## config.mk

```make
export PLATFORM = asap7
export DESIGN_NAME = m_axi_master
export DESIGN_NICKNAME = d
export VERILOG_FILES = /design/src/rtl/axi_pkg.sv /design/src/rtl/axi_wr_issue.sv /design/src/rtl/m_axi_master.sv
export SDC_FILE = /design/constraint.sdc
export NUM_CORES = 1
export LEC_CHECK = 0
export ABC_CLOCK_PERIOD_IN_PS = 450
export BUFFER_PORTS_ARGS = -buffer_cell BUFx2_ASAP7_75t_R
export CORE_ASPECT_RATIO = 1.25
export CORE_UTILIZATION = 39
export CORNER = TC
export CTS_CLUSTER_SIZE = 10
export DETAILED_ROUTE_END_ITERATION = 6
export PLACE_DENSITY_LB_ADDON = 0.25
export SLEW_MARGIN = 20
export SYNTH_ARGS = -nofsm -noshare
export SYNTH_HDL_FRONTEND = slang
export SYNTH_SLANG_ARGS = --single-unit
```

## constraint.sdc

```tcl
# times in ps, capacitances in fF
create_clock -name clk -period 450 [get_ports clk]
set_input_delay 135 -clock clk [delete_from_list [all_inputs] [get_ports clk]]
set_output_delay 135 -clock clk [all_outputs]
set_load 0.5 [all_outputs]
```

## src/rtl/axi_pkg.sv

```systemverilog
// Shared definitions for the single-outstanding AXI initiator.
//   state_e     : initiator FSM states
//   RESP_*      : AXI response codes used by the initiator
//   REG_COUNT / CRC_ADDR : register map of the attached register-file slave
//   resp_sel()  : folds a protocol-error flag into a captured response
package axi_pkg;

    typedef enum logic [2:0] {
        ST_IDLE    = 3'd0,
        ST_WR_REQ  = 3'd1,
        ST_WR_RESP = 3'd2,
        ST_RD_REQ  = 3'd3,
        ST_RD_DATA = 3'd4,
        ST_RSP     = 3'd5
    } state_e;

    localparam logic [1:0] RESP_OKAY   = 2'b00;
    localparam logic [1:0] RESP_SLVERR = 2'b10;

    localparam int         REG_COUNT = 8;
    localparam logic [7:0] CRC_ADDR  = 8'h20;

    // A protocol error (wrong ID, missing last) overrides whatever the slave said.
    function automatic logic [1:0] resp_sel(input logic err, input logic [1:0] resp);
        return err ? RESP_SLVERR : resp;
    endfunction

endpackage

```

## src/rtl/axi_wr_issue.sv

```systemverilog
// Write-request issue: drives the AW and W valid pair of one write.
// Each channel has its own done flag so the handshakes may complete in any
// order or in the same cycle; a valid drops after its own handshake and is
// not raised again until the next start.
//   clk_i, rst_ni          : clock, synchronous active-low reset
//   start_i                : pulse on command accept (write)
//   awready_i, wready_i    : AXI ready inputs
//   awvalid_o, wvalid_o    : registered AXI valids
//   both_done_o            : both handshakes done (including this cycle's)
module axi_wr_issue (
    input  logic clk_i,
    input  logic rst_ni,
    input  logic start_i,
    input  logic awready_i,
    input  logic wready_i,
    output logic awvalid_o,
    output logic wvalid_o,
    output logic both_done_o
);

    logic awvalid_q, awvalid_d;
    logic wvalid_q,  wvalid_d;
    logic aw_done_q, aw_done_d;
    logic w_done_q,  w_done_d;
    logic aw_hs, w_hs;

    assign aw_hs = awvalid_q & awready_i;
    assign w_hs  = wvalid_q & wready_i;

    always_comb begin
        awvalid_d = awvalid_q & ~aw_hs;
        wvalid_d  = wvalid_q & ~w_hs;
        aw_done_d = aw_done_q | aw_hs;
        w_done_d  = w_done_q | w_hs;
        if (start_i) begin
            awvalid_d = 1'b1;
            wvalid_d  = 1'b1;
            aw_done_d = 1'b0;
            w_done_d  = 1'b0;
        end
    end

    always_ff @(posedge clk_i) begin
        if (!rst_ni) begin
            awvalid_q <= 1'b0;
            wvalid_q  <= 1'b0;
            aw_done_q <= 1'b0;
            w_done_q  <= 1'b0;
        end else begin
            awvalid_q <= awvalid_d;
            wvalid_q  <= wvalid_d;
            aw_done_q <= aw_done_d;
            w_done_q  <= w_done_d;
        end
    end

    // Looking at this cycle's handshakes lets the FSM leave WR_REQ on the
    // same edge the last handshake completes.
    assign both_done_o = (aw_done_q | aw_hs) & (w_done_q | w_hs);
    assign awvalid_o   = awvalid_q;
    assign wvalid_o    = wvalid_q;

endmodule

```

## src/rtl/m_axi_master.sv

```systemverilog
// Single-outstanding AXI initiator. A valid/ready command becomes one
// single-beat AXI write or read; one response word is returned per command.
//   clk, areset (sync, active low)
//   cmd_*   : command port (valid/ready, write flag, addr, data, strobes)
//   rsp_*   : response port (valid/ready, read data, response code)
//   aw*/w*/b*/ar*/r* : AXI initiator channels; IDs are the constant TXN_ID
// Every output comes straight from a flop (or is constant).
module m_axi_master
    import axi_pkg::*;
#(
    parameter int         DATA_WIDTH = 32,
    parameter int         ADDR_WIDTH = 32,
    parameter logic [3:0] TXN_ID     = 4'h0
) (
    input  logic                    clk,
    input  logic                    areset,
    input  logic                    cmd_valid,
    output logic                    cmd_ready,
    input  logic                    cmd_write,
    input  logic [ADDR_WIDTH-1:0]   cmd_addr,
    input  logic [DATA_WIDTH-1:0]   cmd_wdata,
    input  logic [DATA_WIDTH/8-1:0] cmd_wstrb,
    output logic                    rsp_valid,
    input  logic                    rsp_ready,
    output logic [DATA_WIDTH-1:0]   rsp_rdata,
    output logic [1:0]              rsp_resp,
    output logic [3:0]              awid_o,
    output logic [ADDR_WIDTH-1:0]   awaddr_o,
    output logic                    awvalid_o,
    input  logic                    awready_i,
    output logic [3:0]              wid_o,
    output logic [DATA_WIDTH-1:0]   wdata_o,
    output logic [DATA_WIDTH/8-1:0] wstrb_o,
    output logic                    wlast_o,
    output logic                    wvalid_o,
    input  logic                    wready_i,
    input  logic [3:0]              bid_i,
    input  logic [1:0]              bresp_i,
    input  logic                    bvalid_i,
    output logic                    bready_o,
    output logic [3:0]              arid_o,
    output logic [ADDR_WIDTH-1:0]   araddr_o,
    output logic                    arvalid_o,
    input  logic                    arready_i,
    input  logic [3:0]              rid_i,
    input  logic [DATA_WIDTH-1:0]   rdata_i,
    input  logic                    rlast_i,
    input  logic                    rvalid_i,
    output logic                    rready_o
);

    state_e                    state_q, state_d;
    logic                      cmd_ready_q, cmd_ready_d;
    logic [ADDR_WIDTH-1:0]     addr_q, addr_d;
    logic [DATA_WIDTH-1:0]     wdata_q, wdata_d;
    logic [DATA_WIDTH/8-1:0]   wstrb_q, wstrb_d;
    logic                      arvalid_q, arvalid_d;
    logic                      bready_q, bready_d;
    logic                      rready_q, rready_d;
    logic                      rsp_valid_q, rsp_valid_d;
    logic [DATA_WIDTH-1:0]     rsp_rdata_q, rsp_rdata_d;
    logic [1:0]                rsp_resp_q, rsp_resp_d;
    logic                      wr_start;
    logic                      wr_both_done;
    logic                      awvalid_w, wvalid_w;

    axi_wr_issue u_wr_issue (
        .clk_i       (clk),
        .rst_ni      (areset),
        .start_i     (wr_start),
        .awready_i   (awready_i),
        .wready_i    (wready_i),
        .awvalid_o   (awvalid_w),
        .wvalid_o    (wvalid_w),
        .both_done_o (wr_both_done)
    );

    always_comb begin
        state_d     = state_q;
        addr_d      = addr_q;
        wdata_d     = wdata_q;
        wstrb_d     = wstrb_q;
        arvalid_d   = arvalid_q;
        bready_d    = bready_q;
        rready_d    = rready_q;
        rsp_valid_d = rsp_valid_q;
        rsp_rdata_d = rsp_rdata_q;
        rsp_resp_d  = rsp_resp_q;
        wr_start    = 1'b0;

        unique case (state_q)
            ST_IDLE: begin
                if (cmd_valid && cmd_ready_q) begin
                    addr_d  = cmd_addr;
                    wdata_d = cmd_wdata;
                    wstrb_d = cmd_wstrb;
                    if (cmd_write) begin
                        wr_start = 1'b1;
                        state_d  = ST_WR_REQ;
                    end else begin
                        arvalid_d = 1'b1;
                        state_d   = ST_RD_REQ;
                    end
                end
            end
            ST_WR_REQ: begin
                if (wr_both_done) begin
                    bready_d = 1'b1;
                    state_d  = ST_WR_RESP;
                end
            end
            ST_WR_RESP: begin
                if (bvalid_i && bready_q) begin
                    bready_d    = 1'b0;
                    rsp_valid_d = 1'b1;
                    rsp_rdata_d = '0;
                    rsp_resp_d  = resp_sel(bid_i != TXN_ID, bresp_i);
                    state_d     = ST_RSP;
                end
            end
            ST_RD_REQ: begin
                if (arvalid_q && arready_i) begin
                    arvalid_d = 1'b0;
                    rready_d  = 1'b1;
                    state_d   = ST_RD_DATA;
                end
            end
            ST_RD_DATA: begin
                if (rvalid_i && rready_q) begin
                    rready_d    = 1'b0;
                    rsp_valid_d = 1'b1;
                    rsp_rdata_d = rdata_i;
                    // The slave has no rresp; the only error source is us.
                    rsp_resp_d  = resp_sel((rid_i != TXN_ID) || !rlast_i, RESP_OKAY);
                    state_d     = ST_RSP;
                end
            end
            ST_RSP: begin
                if (rsp_ready) begin
                    rsp_valid_d = 1'b0;
                    state_d     = ST_IDLE;
                end
            end
            default: state_d = ST_IDLE;
        endcase

        // Registered ready that reflects where the FSM will be next cycle.
        cmd_ready_d = (state_d == ST_IDLE);
    end

    always_ff @(posedge clk) begin
        if (!areset) begin
            state_q     <= ST_IDLE;
            cmd_ready_q <= 1'b0;
            addr_q      <= '0;
            wdata_q     <= '0;
            wstrb_q     <= '0;
            arvalid_q   <= 1'b0;
            bready_q    <= 1'b0;
            rready_q    <= 1'b0;
            rsp_valid_q <= 1'b0;
            rsp_rdata_q <= '0;
            rsp_resp_q  <= RESP_OKAY;
        end else begin
            state_q     <= state_d;
            cmd_ready_q <= cmd_ready_d;
            addr_q      <= addr_d;
            wdata_q     <= wdata_d;
            wstrb_q     <= wstrb_d;
            arvalid_q   <= arvalid_d;
            bready_q    <= bready_d;
            rready_q    <= rready_d;
            rsp_valid_q <= rsp_valid_d;
            rsp_rdata_q <= rsp_rdata_d;
            rsp_resp_q  <= rsp_resp_d;
        end
    end

    assign cmd_ready = cmd_ready_q;
    assign rsp_valid = rsp_valid_q;
    assign rsp_rdata = rsp_rdata_q;
    assign rsp_resp  = rsp_resp_q;

    assign awid_o    = TXN_ID;
    assign wid_o     = TXN_ID;
    assign arid_o    = TXN_ID;
    assign awaddr_o  = addr_q;
    assign araddr_o  = addr_q;
    assign awvalid_o = awvalid_w;
    assign wdata_o   = wdata_q;
    assign wstrb_o   = wstrb_q;
    assign wvalid_o  = wvalid_w;
    assign wlast_o   = wvalid_w;   // single beat: every W beat is the last
    assign bready_o  = bready_q;
    assign arvalid_o = arvalid_q;
    assign rready_o  = rready_q;

endmodule

```

==> results of run 1 <==
layer usage:
metal / GRT usage [%] / wire length (um)
M3: 16.0 / 743
M5: 5.16 / 165
M2: 15.9 / 551
M6: 0 / 0
M7: 0 / 0
M4: 5.58 / 229
registers in the layout, summed over array words and instances (netlist names), 2 cells and up:
signal and flops:
rsp_resp 2, araddr_o 32, wstrb_o 4, rsp_rdata 32
state_q 3, wdata_o 32
worst max-delay path, stage by stage, from the launching register on:
cell and delay, ps:
DFFHQNx1_ASAP7_75t_R 54, INVx1_ASAP7_75t_R 22, BUFx2_ASAP7_75t_R 24
cells by family after synthesis:
kind of cell           Yosys count  synth area share [%]
buffers and inverters          200                  17.4
and+or+nand+nor                110                  14.8
other                            1                0.0631
DFF                            114                  48.0
AOI/OAI and AO/OA              120                  19.8
synth_stat cells, drive strengths merged:
master,count
AND2,5
AND3,5
AND4,6
AND5,1
AO21,7
AO32,32
AOI21,1
BUF,80
DFFHQN,114
INV,120
NAND2,5
NAND3,1
NOR2,8
NOR3,1
OA21,8
OA211,70
OA22,1
OAI21,1
OR2,69
OR3,6
OR4,2
OR5,1
TIELO,1
worst min path at each step:
| stage | slack [ps] | start | endpoint | cells after the start |
|---|---|---|---|---|
| floorplan | 63 | rsp_rdata[0]$_SDFFE_PN0P_ | rsp_rdata[0]$_SDFFE_PN0P_ | 2 |
| global route | 64 | rsp_rdata[2]$_SDFFE_PN0P_ | rsp_rdata[2]$_SDFFE_PN0P_ | 2 |
| detailed placement | 63 | rsp_rdata[2]$_SDFFE_PN0P_ | rsp_rdata[2]$_SDFFE_PN0P_ | 2 |
| global placement | 63 | rsp_rdata[14]$_SDFFE_PN0P_ | rsp_rdata[14]$_SDFFE_PN0P_ | 2 |
| finish | 63 | rsp_rdata[2]$_SDFFE_PN0P_ | rsp_rdata[2]$_SDFFE_PN0P_ | 2 |
| CTS | 64 | rsp_rdata[2]$_SDFFE_PN0P_ | rsp_rdata[2]$_SDFFE_PN0P_ | 2 |
power breakdown:
| part | switching, W | leakage, nW | internal, W |
|---|---|---|---|
| sequential | 0.00000901 | 25.3 | 0.000344 |
| combinational | 0.0000625 | 58.0 | 0.0000831 |
| clock | 0.000144 | 10.7 | 0.000310 |
per-stage QoR:
stage / std cells / total power, W / hold slack, ps / cell area, um2
2_1_floorplan: 556 / 0.000466 / 62.9 / 69.8
3_3_place_gp: 849 / 0.000508 / 63.1 / 85.6
3_5_place_dp: 849 / 0.000509 / 63.5 / 85.6
4_1_cts: 881 / 0.000960 / 63.5 / 92.8
5_1_grt: 881 / 0.000978 / 64.1 / 92.8
6_report: 881 / 0.000953 / 63.2 / 92.8
cell type report:
type	count	area share, %
Sequential cell	114	35.8
Multi-Input combinational cell	230	25.8
Timing Repair Buffer	265	20.9
Clock buffer	25	6.80
Inverter	120	5.73
Tap cell	108	3.39
Clock inverter	7	0.989
Tie cell	12	0.565
==> impl_metrics.sql, run 1 <==
INSERT INTO impl_metrics (metric_group, metric, value, unit) VALUES
('routing', 'vias', '5532', ''),
('clocking', 'clk_path_buf_depth', '2', ''),
('clocking', 'cts_buffers', '17', ''),
('yosys', 'postSynthRegisterBits', '114', ''),
('clocking', 'cts-resized-gates', '0', ''),
('critical_path', 'r2r_worst_path_depth', '6', ''),
('layout', 'nNetsFinal', '881', ''),
('placement', 'buffer_ports.inserted', '262', ''),
('layout', 'area.growth.synth_to_final', '34.0', '%'),
('global_routing', 'first_global_vias', '5514', ''),
('yosys', 'yosysSeqAreaShare', '48.0', '%'),
('layout', 'most_common_library_cell_in_the_layout_ignoring_fill_and_taps', 'BUFx2_ASAP7_75t_R', ''),
('yosys', 'synth.distinct_cells', '30', ''),
('clocking', 'cts_tree', 'built', ''),
('die', 'initial_core_util', '40.0', '%'),
('placement', 'gp_congestion', '0.561', ''),
('status', 'run_status', 'completed', ''),
('yosys', 'synthesis.area_per_instance', '0.127', 'um2'),
('die', 'pin_count', '275', ''),
('clocking', 'worst_skew_pair.late_latency', '82', 'ps'),
('power', 'irDropWorstVdd', '4.21', 'mV'),
('timing', 'rsz0062_at_grt', 'no', ''),
('layout', 'layout_common_cells', 'BUFx2_ASAP7_75t_R (262), INVx1_ASAP7_75t_R (117), DFFHQNx1_ASAP7_75t_R (114)', ''),
('layout', 'final_core_utilization', '53.6', '%'),
('routing', 'post-route-drc-count', '0', ''),
('worst_hold_path', 'worst_hold_path_type', 'flop to flop', ''),
('timing', 'post-route-period-util', '70.3', '%'),
('routing', 'iteration_0_drc_count_of_the_detailed_router', '102', ''),
('critical_path', 'nature_of_the_critical_path_endpoint', 'output pin', ''),
('clocking', 'number_of_sinks_on_the_clock_net', '114', ''),
('layout', 'seq_cell_area', '33.2', 'um2'),
('critical_path', 'cp_data_arrival_time', '182', 'ps'),
('yosys', 'netlist.area_leader.share', '48.0', '%'),
('critical_path', 'worst_setup_path_start_kind', 'flop', ''),
('timing', 'slew_viol_final', '0', ''),
('critical_path', 'criticalPathCategory', 'flop to output pin', ''),
('clocking', 'cts_max_level', '4', ''),
('die', 'floorplan.core_area', '173', 'um2'),
('global_routing', 'global_route_wire_length_before_repair', '2.58', 'mm'),
('clocking', 'postCtsSetupRepairBufs', '0', ''),
('critical_path', 'required', '315', 'ps'),
('routing', 'drtPass1Iterations', '4', ''),
('yosys', 'ys_top_cells_by_area', 'DFFHQNx1_ASAP7_75t_R (48%), OA211x2_ASAP7_75t_R (12%), OR2x2_ASAP7_75t_R (8.7%)', ''),
('clocking', 'clockRootBuffer', 'BUFx4_ASAP7_75t_R', ''),
('clocking', 'number_of_buffers_added_to_fix_hold_violations_after_cts', '0', ''),
('timing', 'shortest_period_the_worst_path_allows', '317', 'ps'),
('yosys', 'yosys.area.top_type', 'DFFHQNx1_ASAP7_75t_R', ''),
('timing', 'hold_viol', '0', ''),
('job', 'max_cap_violations', '0', ''),
('timing', 'slew_headroom', '38.2', '%'),
('routing', 'post_drt_via_cell_ratio', '6.28', ''),
('layout', 'multiInputGateArea', '23.9', 'um2'),
('global_routing', 'grtUsageTotal', '8.60', '%'),
('layout', 'diode_count', '0', ''),
('critical_path', 'r2r_setup_slk', '138', 'ps'),
('global_routing', 'overflow_left_after_global_routing', '0', ''),
('timing', 'report.final.setup_viol', '0', ''),
('critical_path', 'crit-reg2reg-capture', 'cmd_ready$_SDFF_PN0_', ''),
('placement', 'post-dp-hpwl', '1.26', 'mm'),
('timing', 'max_freq', '3160', 'MHz'),
('layout', 'final_layout_size_suffix_gt1_share', '58.9', '%'),
('die', 'number_of_placement_rows', '54', ''),
('routing', 'drtAntennaViolNets', '0', ''),
('critical_path', 'crit_path_end', 'rready_o', ''),
('layout', 'num-fill-cells', '940', ''),
('clocking', 'path_clk_slew', '14', 'ps'),
('global_routing', 'grt_max_degree', '72', ''),
('routing', 'route.detailed.wl_per_inst', '1.92', 'um'),
('die', 'die_height', '16.9', 'um'),
('yosys', 'synthesis.instances', '545', ''),
('critical_path', 'critical_path.startpoint', 'rready_o$_SDFFE_PN0P_', '');
No activity file was read; power rests on OpenSTA's default activity.
==> run 2: changes to the inputs <==
--- a/config.mk
+++ b/config.mk
@@ -5,7 +5,7 @@
 export SDC_FILE = /design/constraint.sdc
 export NUM_CORES = 1
 export LEC_CHECK = 0
-export ABC_CLOCK_PERIOD_IN_PS = 450
+export ABC_CLOCK_PERIOD_IN_PS = 260
 export BUFFER_PORTS_ARGS = -buffer_cell BUFx2_ASAP7_75t_R
 export CORE_ASPECT_RATIO = 1.25
 export CORE_UTILIZATION = 39
==> constraint.sdc (replaced) <==
# times in ps, capacitances in fF
create_clock -name clk -period 260 [get_ports clk]
set_input_delay 78 -clock clk [delete_from_list [all_inputs] [get_ports clk]]
set_output_delay 78 -clock clk [all_outputs]
set_load 0.5 [all_outputs]
==> impl_metrics.sql, run 2 (synthesis gave the netlist of run 1 again) <==
INSERT INTO impl_metrics (metric_group, metric, value, unit) VALUES
('clocking', 'clockRootBuffer', 'BUFx4_ASAP7_75t_R', ''),
('layout', 'finalNonFillerCells', '905', ''),
('placement', 'detailed_place.area', '87.2', 'um2'),
('layout', 'nNetsFinal', '905', ''),
('critical_path', 'nature_of_the_critical_path_endpoint', 'flop', ''),
('layout', 'most_common_library_cell_in_the_layout_ignoring_fill_and_taps', 'BUFx2_ASAP7_75t_R', ''),
('worst_hold_path', 'worst_hold_path_type', 'input port to flop', ''),
('routing', 'iteration_0_drc_count_of_the_detailed_router', '104', ''),
('clocking', 'cts_max_level', '4', ''),
('clocking', 'number_of_buffers_added_to_fix_hold_violations_after_cts', '0', ''),
('timing', 'post-route-period-util', '98.3', '%'),
('routing', 'm3RoutedLength', '773', 'um'),
('layout', 'layout_common_cells', 'BUFx2_ASAP7_75t_R (260), INVx1_ASAP7_75t_R (114), DFFHQNx1_ASAP7_75t_R (114)', ''),
('timing', 'slew_viol_final', '0', ''),
('timing', 'timing.setup.tns', '0', 'ps'),
('clocking', 'number_of_sinks_on_the_clock_net', '114', ''),
('routing', 'drtAntennaViolNets', '0', ''),
('critical_path', 'worst_setup_path_start_kind', 'flop', ''),
('die', 'number_of_placement_rows', '54', ''),
('layout', 'area.growth.synth_to_final', '37.3', '%'),
('global_routing', 'grt_max_degree', '35', ''),
('clocking', 'clk_path_buf_depth', '2', ''),
('layout', 'diode_count', '0', ''),
('routing', 'vias', '5604', ''),
('routing', 'post-route-drc-count', '0', ''),
('die', 'dieArea', '235', 'um2'),
('power', 'internal_power', '0.00126', 'W'),
('power', 'cellPowerDensity', '17200', 'nW/um2'),
('power', 'static-leakage-power', '98.8', 'nW'),
('timing', 'report.final.setup_viol', '0', ''),
('timing', 'worst_skew', '5.51', 'ps'),
('routing', 'top_layer_used', 'M5', ''),
('layout', 'multiInputGateArea', '24.1', 'um2'),
('placement', 'buffer_ports.inserted', '262', ''),
('status', 'run_status', 'completed', ''),
('routing', 'post_drt_via_cell_ratio', '6.19', ''),
('timing', 'worst_slew_pin_slew', '72.6', 'ps'),
('die', 'floorplan.core_area', '173', 'um2'),
('routing', 'route.detailed.wl_per_inst', '1.90', 'um'),
('routing', 'm4_length', '238', 'um'),
('global_routing', 'first_global_vias', '5488', ''),
('clocking', 'worst_skew_pair.late_latency', '83', 'ps'),
('timing', 'hold_viol', '0', ''),
('power', 'p_comb_share', '16.5', '%'),
('critical_path', 'worstPathMaxFanout', '27', ''),
('die', 'dieWidth', '13.9', 'um'),
('layout', 'num-fill-cells', '926', ''),
('clocking', 'cts_tree', 'built', ''),
('power', 'pwr-share-seq', '37.2', '%'),
('placement', 'post-dp-hpwl', '1.35', 'mm'),
('layout', 'seq_cell_area', '33.2', 'um2'),
('die', 'pin_count', '275', ''),
('clocking', 'path_clk_slew', '16', 'ps'),
('job', 'max_cap_violations', '0', ''),
('critical_path', 'required', '334', 'ps'),
('power', 'netSwitchingPower', '0.000376', 'W'),
('die', 'initial_core_util', '40.0', '%'),
('global_routing', 'overflow_left_after_global_routing', '0', ''),
('routing', 'drt_wl_total', '1.72', 'mm'),
('timing', 'slew_headroom', '77.3', '%'),
('critical_path', 'cp_data_arrival_time', '329', 'ps'),
('routing', 'drtPass1Iterations', '3', ''),
('global_routing', 'global_route_wire_length_before_repair', '2.58', 'mm'),
('power', 'p_sw_share', '23.0', '%'),
('placement', 'numPlacedInstances', '864', ''),
('timing', 'max_freq', '3910', 'MHz'),
('layout', 'final_layout_size_suffix_gt1_share', '60.5', '%'),
('placement', 'gp_congestion', '0.581', ''),
('timing', 'shortest_period_the_worst_path_allows', '256', 'ps'),
('power', 'irDropWorstVdd', '7.49', 'mV'),
('routing', 'routedLengthm2', '551', 'um'),
('power', 'clock_share_of_power', '46.3', '%'),
('die', 'die_height', '16.9', 'um'),
('layout', 'fin_area', '95.1', 'um2'),
('critical_path', 'criticalPathCategory', 'flop to flop', ''),
('global_routing', 'grtUsageTotal', '8.65', '%'),
('clocking', 'cts_buffers', '17', '');
run 2: cell types whose count changed in the layout (fill, tap and decap cells not counted), moves of 2 or more:
cell and delta:
BUFx6f_ASAP7_75t_R +5, BUFx3_ASAP7_75t_R +19, INVx2_ASAP7_75t_R +3, INVx1_ASAP7_75t_R -3, BUFx2_ASAP7_75t_R -2, INVx5_ASAP7_75t_R +3, INVx6_ASAP7_75t_R -2
run 2: layout make-up:
type | count | area share (%)
clock buffers | 24 | 6.27
clock inverters | 8 | 1.04
inverters | 120 | 5.64
multi-input cells | 231 | 25.3
flip-flops and latches | 114 | 34.9
well taps | 108 | 3.31
tie cells | 12 | 0.552
repair buffers | 288 | 22.9
run 2: metal layers:
layer / global-route usage, % / vias to the layer above
M1: - / 2202
M7: 0 / -
M5: 5.00 / 0
M6: 0 / 0
M2: 15.5 / 2767
M3: 16.5 / 453
M4: 5.80 / 182
run 2: what timing repair did:
action,in CTS,in global routing
setup endpoints to repair,2,57
setup buffers,1,7
gates cloned,0,1
pin swaps,0,2
resized for setup,1,6
run 2: metrics by stage:
step	hold WS (ps)	power, W	setup slack, ps	utilization [%]
5_1_grt	12.7	0.00168	-1.52	54.9
6_report	17.9	0.00164	4.49	54.9
2_1_floorplan	62.9	0.000807	8.21	-
3_3_place_gp	62.9	0.000890	-11.7	50.3
4_1_cts	16.0	0.00164	0.764	54.4
3_5_place_dp	63.4	0.000893	-12.1	50.3
run 2: final timing paths:
kind | startpoint | endpoint | slack (ps) | depth (start not counted)
hold reg to reg | rsp_rdata[10]$_SDFFE_PN0P_ | rsp_rdata[10]$_SDFFE_PN0P_ | 64 | 2
hold / removal | rdata_i[14] | rsp_rdata[14]$_SDFFE_PN0P_ | 18 | 2
setup / recovery | state_q[1]$_SDFF_PN0_ | wdata_o[9]$_SDFFE_PN0P_ | 4 | 6
setup reg to reg | state_q[1]$_SDFF_PN0_ | wdata_o[9]$_SDFFE_PN0P_ | 4 | 6
run 2: worst max-delay path, stage by stage (launching register included):
cell and delay [ps]:
DFFHQNx1_ASAP7_75t_R 64, NAND2x2_ASAP7_75t_R 16, OR4x1_ASAP7_75t_R 42, BUFx6f_ASAP7_75t_R 23
BUFx6f_ASAP7_75t_R 25, OR2x2_ASAP7_75t_R 31, OA211x2_ASAP7_75t_R 34
run 2: power groups by stage:
stage	Clock, W	Combinational [W]	Sequential, W
floorplan	0	0.000183	0.000624
detailed placement	0	0.000268	0.000625
finish	0.000758	0.000270	0.000608
CTS	0.000765	0.000269	0.000609
global placement	0	0.000265	0.000625
global route	0.000782	0.000285	0.000610
==> run 3: changes to the inputs <==
--- a/config.mk
+++ b/config.mk
@@ -16,4 +16,6 @@
 export SLEW_MARGIN = 20
 export SYNTH_ARGS = -nofsm -noshare
 export SYNTH_HDL_FRONTEND = slang
+export SYNTH_HIERARCHICAL = 1
+export SYNTH_MINIMUM_KEEP_SIZE = 0
 export SYNTH_SLANG_ARGS = --single-unit
==> impl_metrics.sql, run 3 <==
INSERT INTO impl_metrics (metric_group, metric, value, unit) VALUES
('yosys', 'yosys.area.top_type', 'DFFHQNx1_ASAP7_75t_R', ''),
('yosys', 'yosysWarnings', '33', ''),
('die', 'initial_core_util', '40.0', '%'),
('yosys', 'synth-main-ff-cell', 'DFFHQNx1_ASAP7_75t_R', ''),
('routing', 'iteration_0_drc_count_of_the_detailed_router', '161', ''),
('die', 'pin_count', '275', ''),
('clocking', 'clockRootBuffer', 'BUFx4_ASAP7_75t_R', ''),
('layout', 'final_layout_size_suffix_gt1_share', '61.0', '%'),
('routing', 'route.detailed.wl_per_inst', '1.89', 'um'),
('power', 'cellPowerDensity', '16600', 'nW/um2'),
('routing', 'drt_wl_total', '1.70', 'mm'),
('global_routing', 'overflow_left_after_global_routing', '0', ''),
('timing', 'hold_viol', '0', ''),
('critical_path', 'cp_data_arrival_time', '339', 'ps'),
('timing', 'worst_slew_pin_slew', '229', 'ps'),
('clocking', 'path_clk_slew', '14', 'ps'),
('routing', 'drtAntennaViolNets', '0', ''),
('yosys', 'synth_area', '69.3', 'um2'),
('yosys', 'postSynthRegisterBits', '114', ''),
('clocking', 'number_of_sinks_on_the_clock_net', '114', ''),
('layout', 'most_common_library_cell_in_the_layout_ignoring_fill_and_taps', 'BUFx2_ASAP7_75t_R', ''),
('worst_hold_path', 'worst_hold_path_type', 'input port to flop', ''),
('timing', 'post-route-worst-setup-slack', '-6.30', 'ps'),
('yosys', 'yosysSeqAreaShare', '47.9', '%'),
('critical_path', 'nature_of_the_critical_path_endpoint', 'flop', ''),
('clocking', 'cts_tree', 'built', ''),
('placement', 'buffer_ports.inserted', '262', ''),
('yosys', 'async_flop_share', '0', '%'),
('placement', 'post-dp-hpwl', '1.30', 'mm'),
('clocking', 'cts_buffers', '17', ''),
('critical_path', 'worstPathMaxFanout', '62', ''),
('yosys', 'synthesis.area_per_instance', '0.128', 'um2'),
('layout', 'nNetsFinal', '903', ''),
('clocking', 'clk_path_buf_depth', '2', ''),
('yosys', 'synthTopCellsByCount', 'INVx1_ASAP7_75t_R (115), DFFHQNx1_ASAP7_75t_R (114), OA211x2_ASAP7_75t_R (70), OR2x2_ASAP7_75t_R (68), BUFx2_ASAP7_75t_R (65)', ''),
('timing', 'shortest_period_the_worst_path_allows', '266', 'ps'),
('layout', 'area.growth.synth_to_final', '36.9', '%'),
('clocking', 'number_of_buffers_added_to_fix_hold_violations_after_cts', '0', ''),
('timing', 'slew_headroom', '28.4', '%'),
('clocking', 'worst_skew_pair.late_latency', '82', 'ps'),
('layout', 'diode_count', '0', ''),
('timing', 'slew_viol_final', '0', ''),
('routing', 'vias', '5513', ''),
('power', 'static-leakage-power', '99.8', 'nW'),
('timing', 'report.final.setup_viol', '19', ''),
('placement', 'gp_congestion', '0.543', ''),
('global_routing', 'first_global_vias', '5548', ''),
('layout', 'layout_common_cells', 'BUFx2_ASAP7_75t_R (259), INVx1_ASAP7_75t_R (115), DFFHQNx1_ASAP7_75t_R (113)', ''),
('power', 'irDropWorstVdd', '5.30', 'mV'),
('status', 'failed_checks', 'setup timing', ''),
('yosys', 'synth.distinct_cells', '27', ''),
('clocking', 'cts_max_level', '4', ''),
('routing', 'post-route-drc-count', '0', ''),
('timing', 'max_freq', '3760', 'MHz'),
('status', 'run_status', 'finished, violations left', ''),
('yosys', 'post-synth-top-count-cell', 'INVx1_ASAP7_75t_R', ''),
('critical_path', 'required', '332', 'ps'),
('critical_path', 'worst_setup_path_start_kind', 'flop', ''),
('timing', 'rsz0062_at_grt', 'yes', ''),
('yosys', 'netlist.area_leader.share', '47.9', '%'),
('placement', 'setup_slack_placement', '-13.4', 'ps'),
('yosys', 'synthesis.instances', '542', ''),
('die', 'dieArea', '235', 'um2'),
('global_routing', 'global_route_wire_length_before_repair', '2.62', 'mm'),
('global_routing', 'grtUsageTotal', '8.75', '%'),
('routing', 'drtPass1Iterations', '4', ''),
('die', 'floorplan.core_area', '173', 'um2'),
('critical_path', 'criticalPathCategory', 'flop to flop', ''),
('die', 'die_height', '16.9', 'um'),
('yosys', 'ys_top_cells_by_area', 'DFFHQNx1_ASAP7_75t_R (48%), OA211x2_ASAP7_75t_R (12%), OR2x2_ASAP7_75t_R (8.6%)', ''),
('job', 'max_cap_violations', '0', ''),
('routing', 'post_drt_via_cell_ratio', '6.11', ''),
('timing', 'worst_skew', '4.76', 'ps'),
('timing', 'timing.setup.tns', '-77.0', 'ps'),
('timing', 'post-route-period-util', '102', '%'),
('die', 'dieWidth', '13.9', 'um'),
('global_routing', 'grt_max_degree', '113', ''),
('die', 'number_of_placement_rows', '54', '');
==> run 3: cell types whose count changed in the layout (fill, tap and decap cells not counted), moves of 3 or more <==
| cell | previous run | this run |
|---|---|---|
| INVx5_ASAP7_75t_R | 4 | 1 |
| BUFx10_ASAP7_75t_R | 18 | 21 |
| BUFx4f_ASAP7_75t_R | 1 | 4 |
| OR4x1_ASAP7_75t_R | 2 | 6 |
| AO21x1_ASAP7_75t_R | 7 | 2 |
| BUFx3_ASAP7_75t_R | 21 | 25 |
==> run 3: per-layer routing <==
layer	GRT usage, %	routed length, um	vias to the layer above
M6	0	0	0
M7	0	0	-
M3	16.7	770	404
M4	4.15	170	185
M5	5.86	187	0
M1	-	-	2190
M2	16.6	576	2734
==> run 3: through the flow <==
stage	hold WS (ps)	area [um2]	util, %	total power, W	instances
3_3_place_gp	62.9	87.4	50.4	0.000849	863
4_1_cts	16.3	94.2	54.4	0.00159	897
5_1_grt	12.8	94.9	54.8	0.00162	903
6_report	18.7	94.9	54.8	0.00158	903
3_5_place_dp	63.6	87.4	50.4	0.000851	863
2_1_floorplan	62.9	69.9	-	0.000774	553
==> run 3: timing repair <==
| item | 4_1_cts | 5_1_grt |
|---|---|---|
| gates cloned | 1 | 0 |
| pin swaps | 0 | 1 |
| gates resized for setup | 1 | 8 |
| setup buffers | 2 | 6 |
| setup endpoints to repair | 34 | 42 |
==> run 3: where the power goes <==
group          switching, W  leakage [nW]  internal (W)
clock network      0.000218          9.88      0.000522
logic              0.000101          64.6      0.000140
registers         0.0000122          25.3      0.000586
==> run 3: worst max-delay path, stage by stage (launching register included) <==
cell and delay (ps):
DFFHQNx2_ASAP7_75t_R 64, NAND2x2_ASAP7_75t_R 15, OR4x1_ASAP7_75t_R 46, BUFx10_ASAP7_75t_R 35
OR2x2_ASAP7_75t_R 39, OA211x2_ASAP7_75t_R 35
==> run 3: cell families (layout without fill, tap and decap cells) <==
| kind of cell | after synthesis | count (layout) | share of synthesized area, % |
|---|---|---|---|
| buffers and inverters | 201 | 442 | 18.1 |
| AOI/OAI and AO/OA | 114 | 114 | 18.9 |
| DFF | 114 | 114 | 47.9 |
| and+or+nand+nor | 112 | 113 | 15.0 |
| other | 1 | 12 | 0.0631 |
==> run 3: final cells by class <==
type / instances / area [um2]
multi-input cells: 227 / 23.6
flip-flops and latches: 114 / 33.3
fillers: 931 / 78.3
clock inverters: 1 / 0.0729
tie cells: 12 / 0.525
clock buffers: 31 / 6.55
repair buffers: 288 / 22.1
inverters: 122 / 5.55
well taps: 108 / 3.15
==> run 3: final timing paths <==
check | startpoint | to | slack (ps) | depth (start not counted)
setup / recovery | state_q[1]$_SDFF_PN0_ | araddr_o[16]$_SDFFE_PN0P_ | -6 | 5
hold / removal | rdata_i[11] | rsp_rdata[11]$_SDFFE_PN0P_ | 19 | 2
setup reg to reg | state_q[1]$_SDFF_PN0_ | araddr_o[16]$_SDFFE_PN0P_ | -6 | 5
hold reg to reg | rsp_rdata[31]$_SDFFE_PN0P_ | rsp_rdata[31]$_SDFFE_PN0P_ | 64 | 2
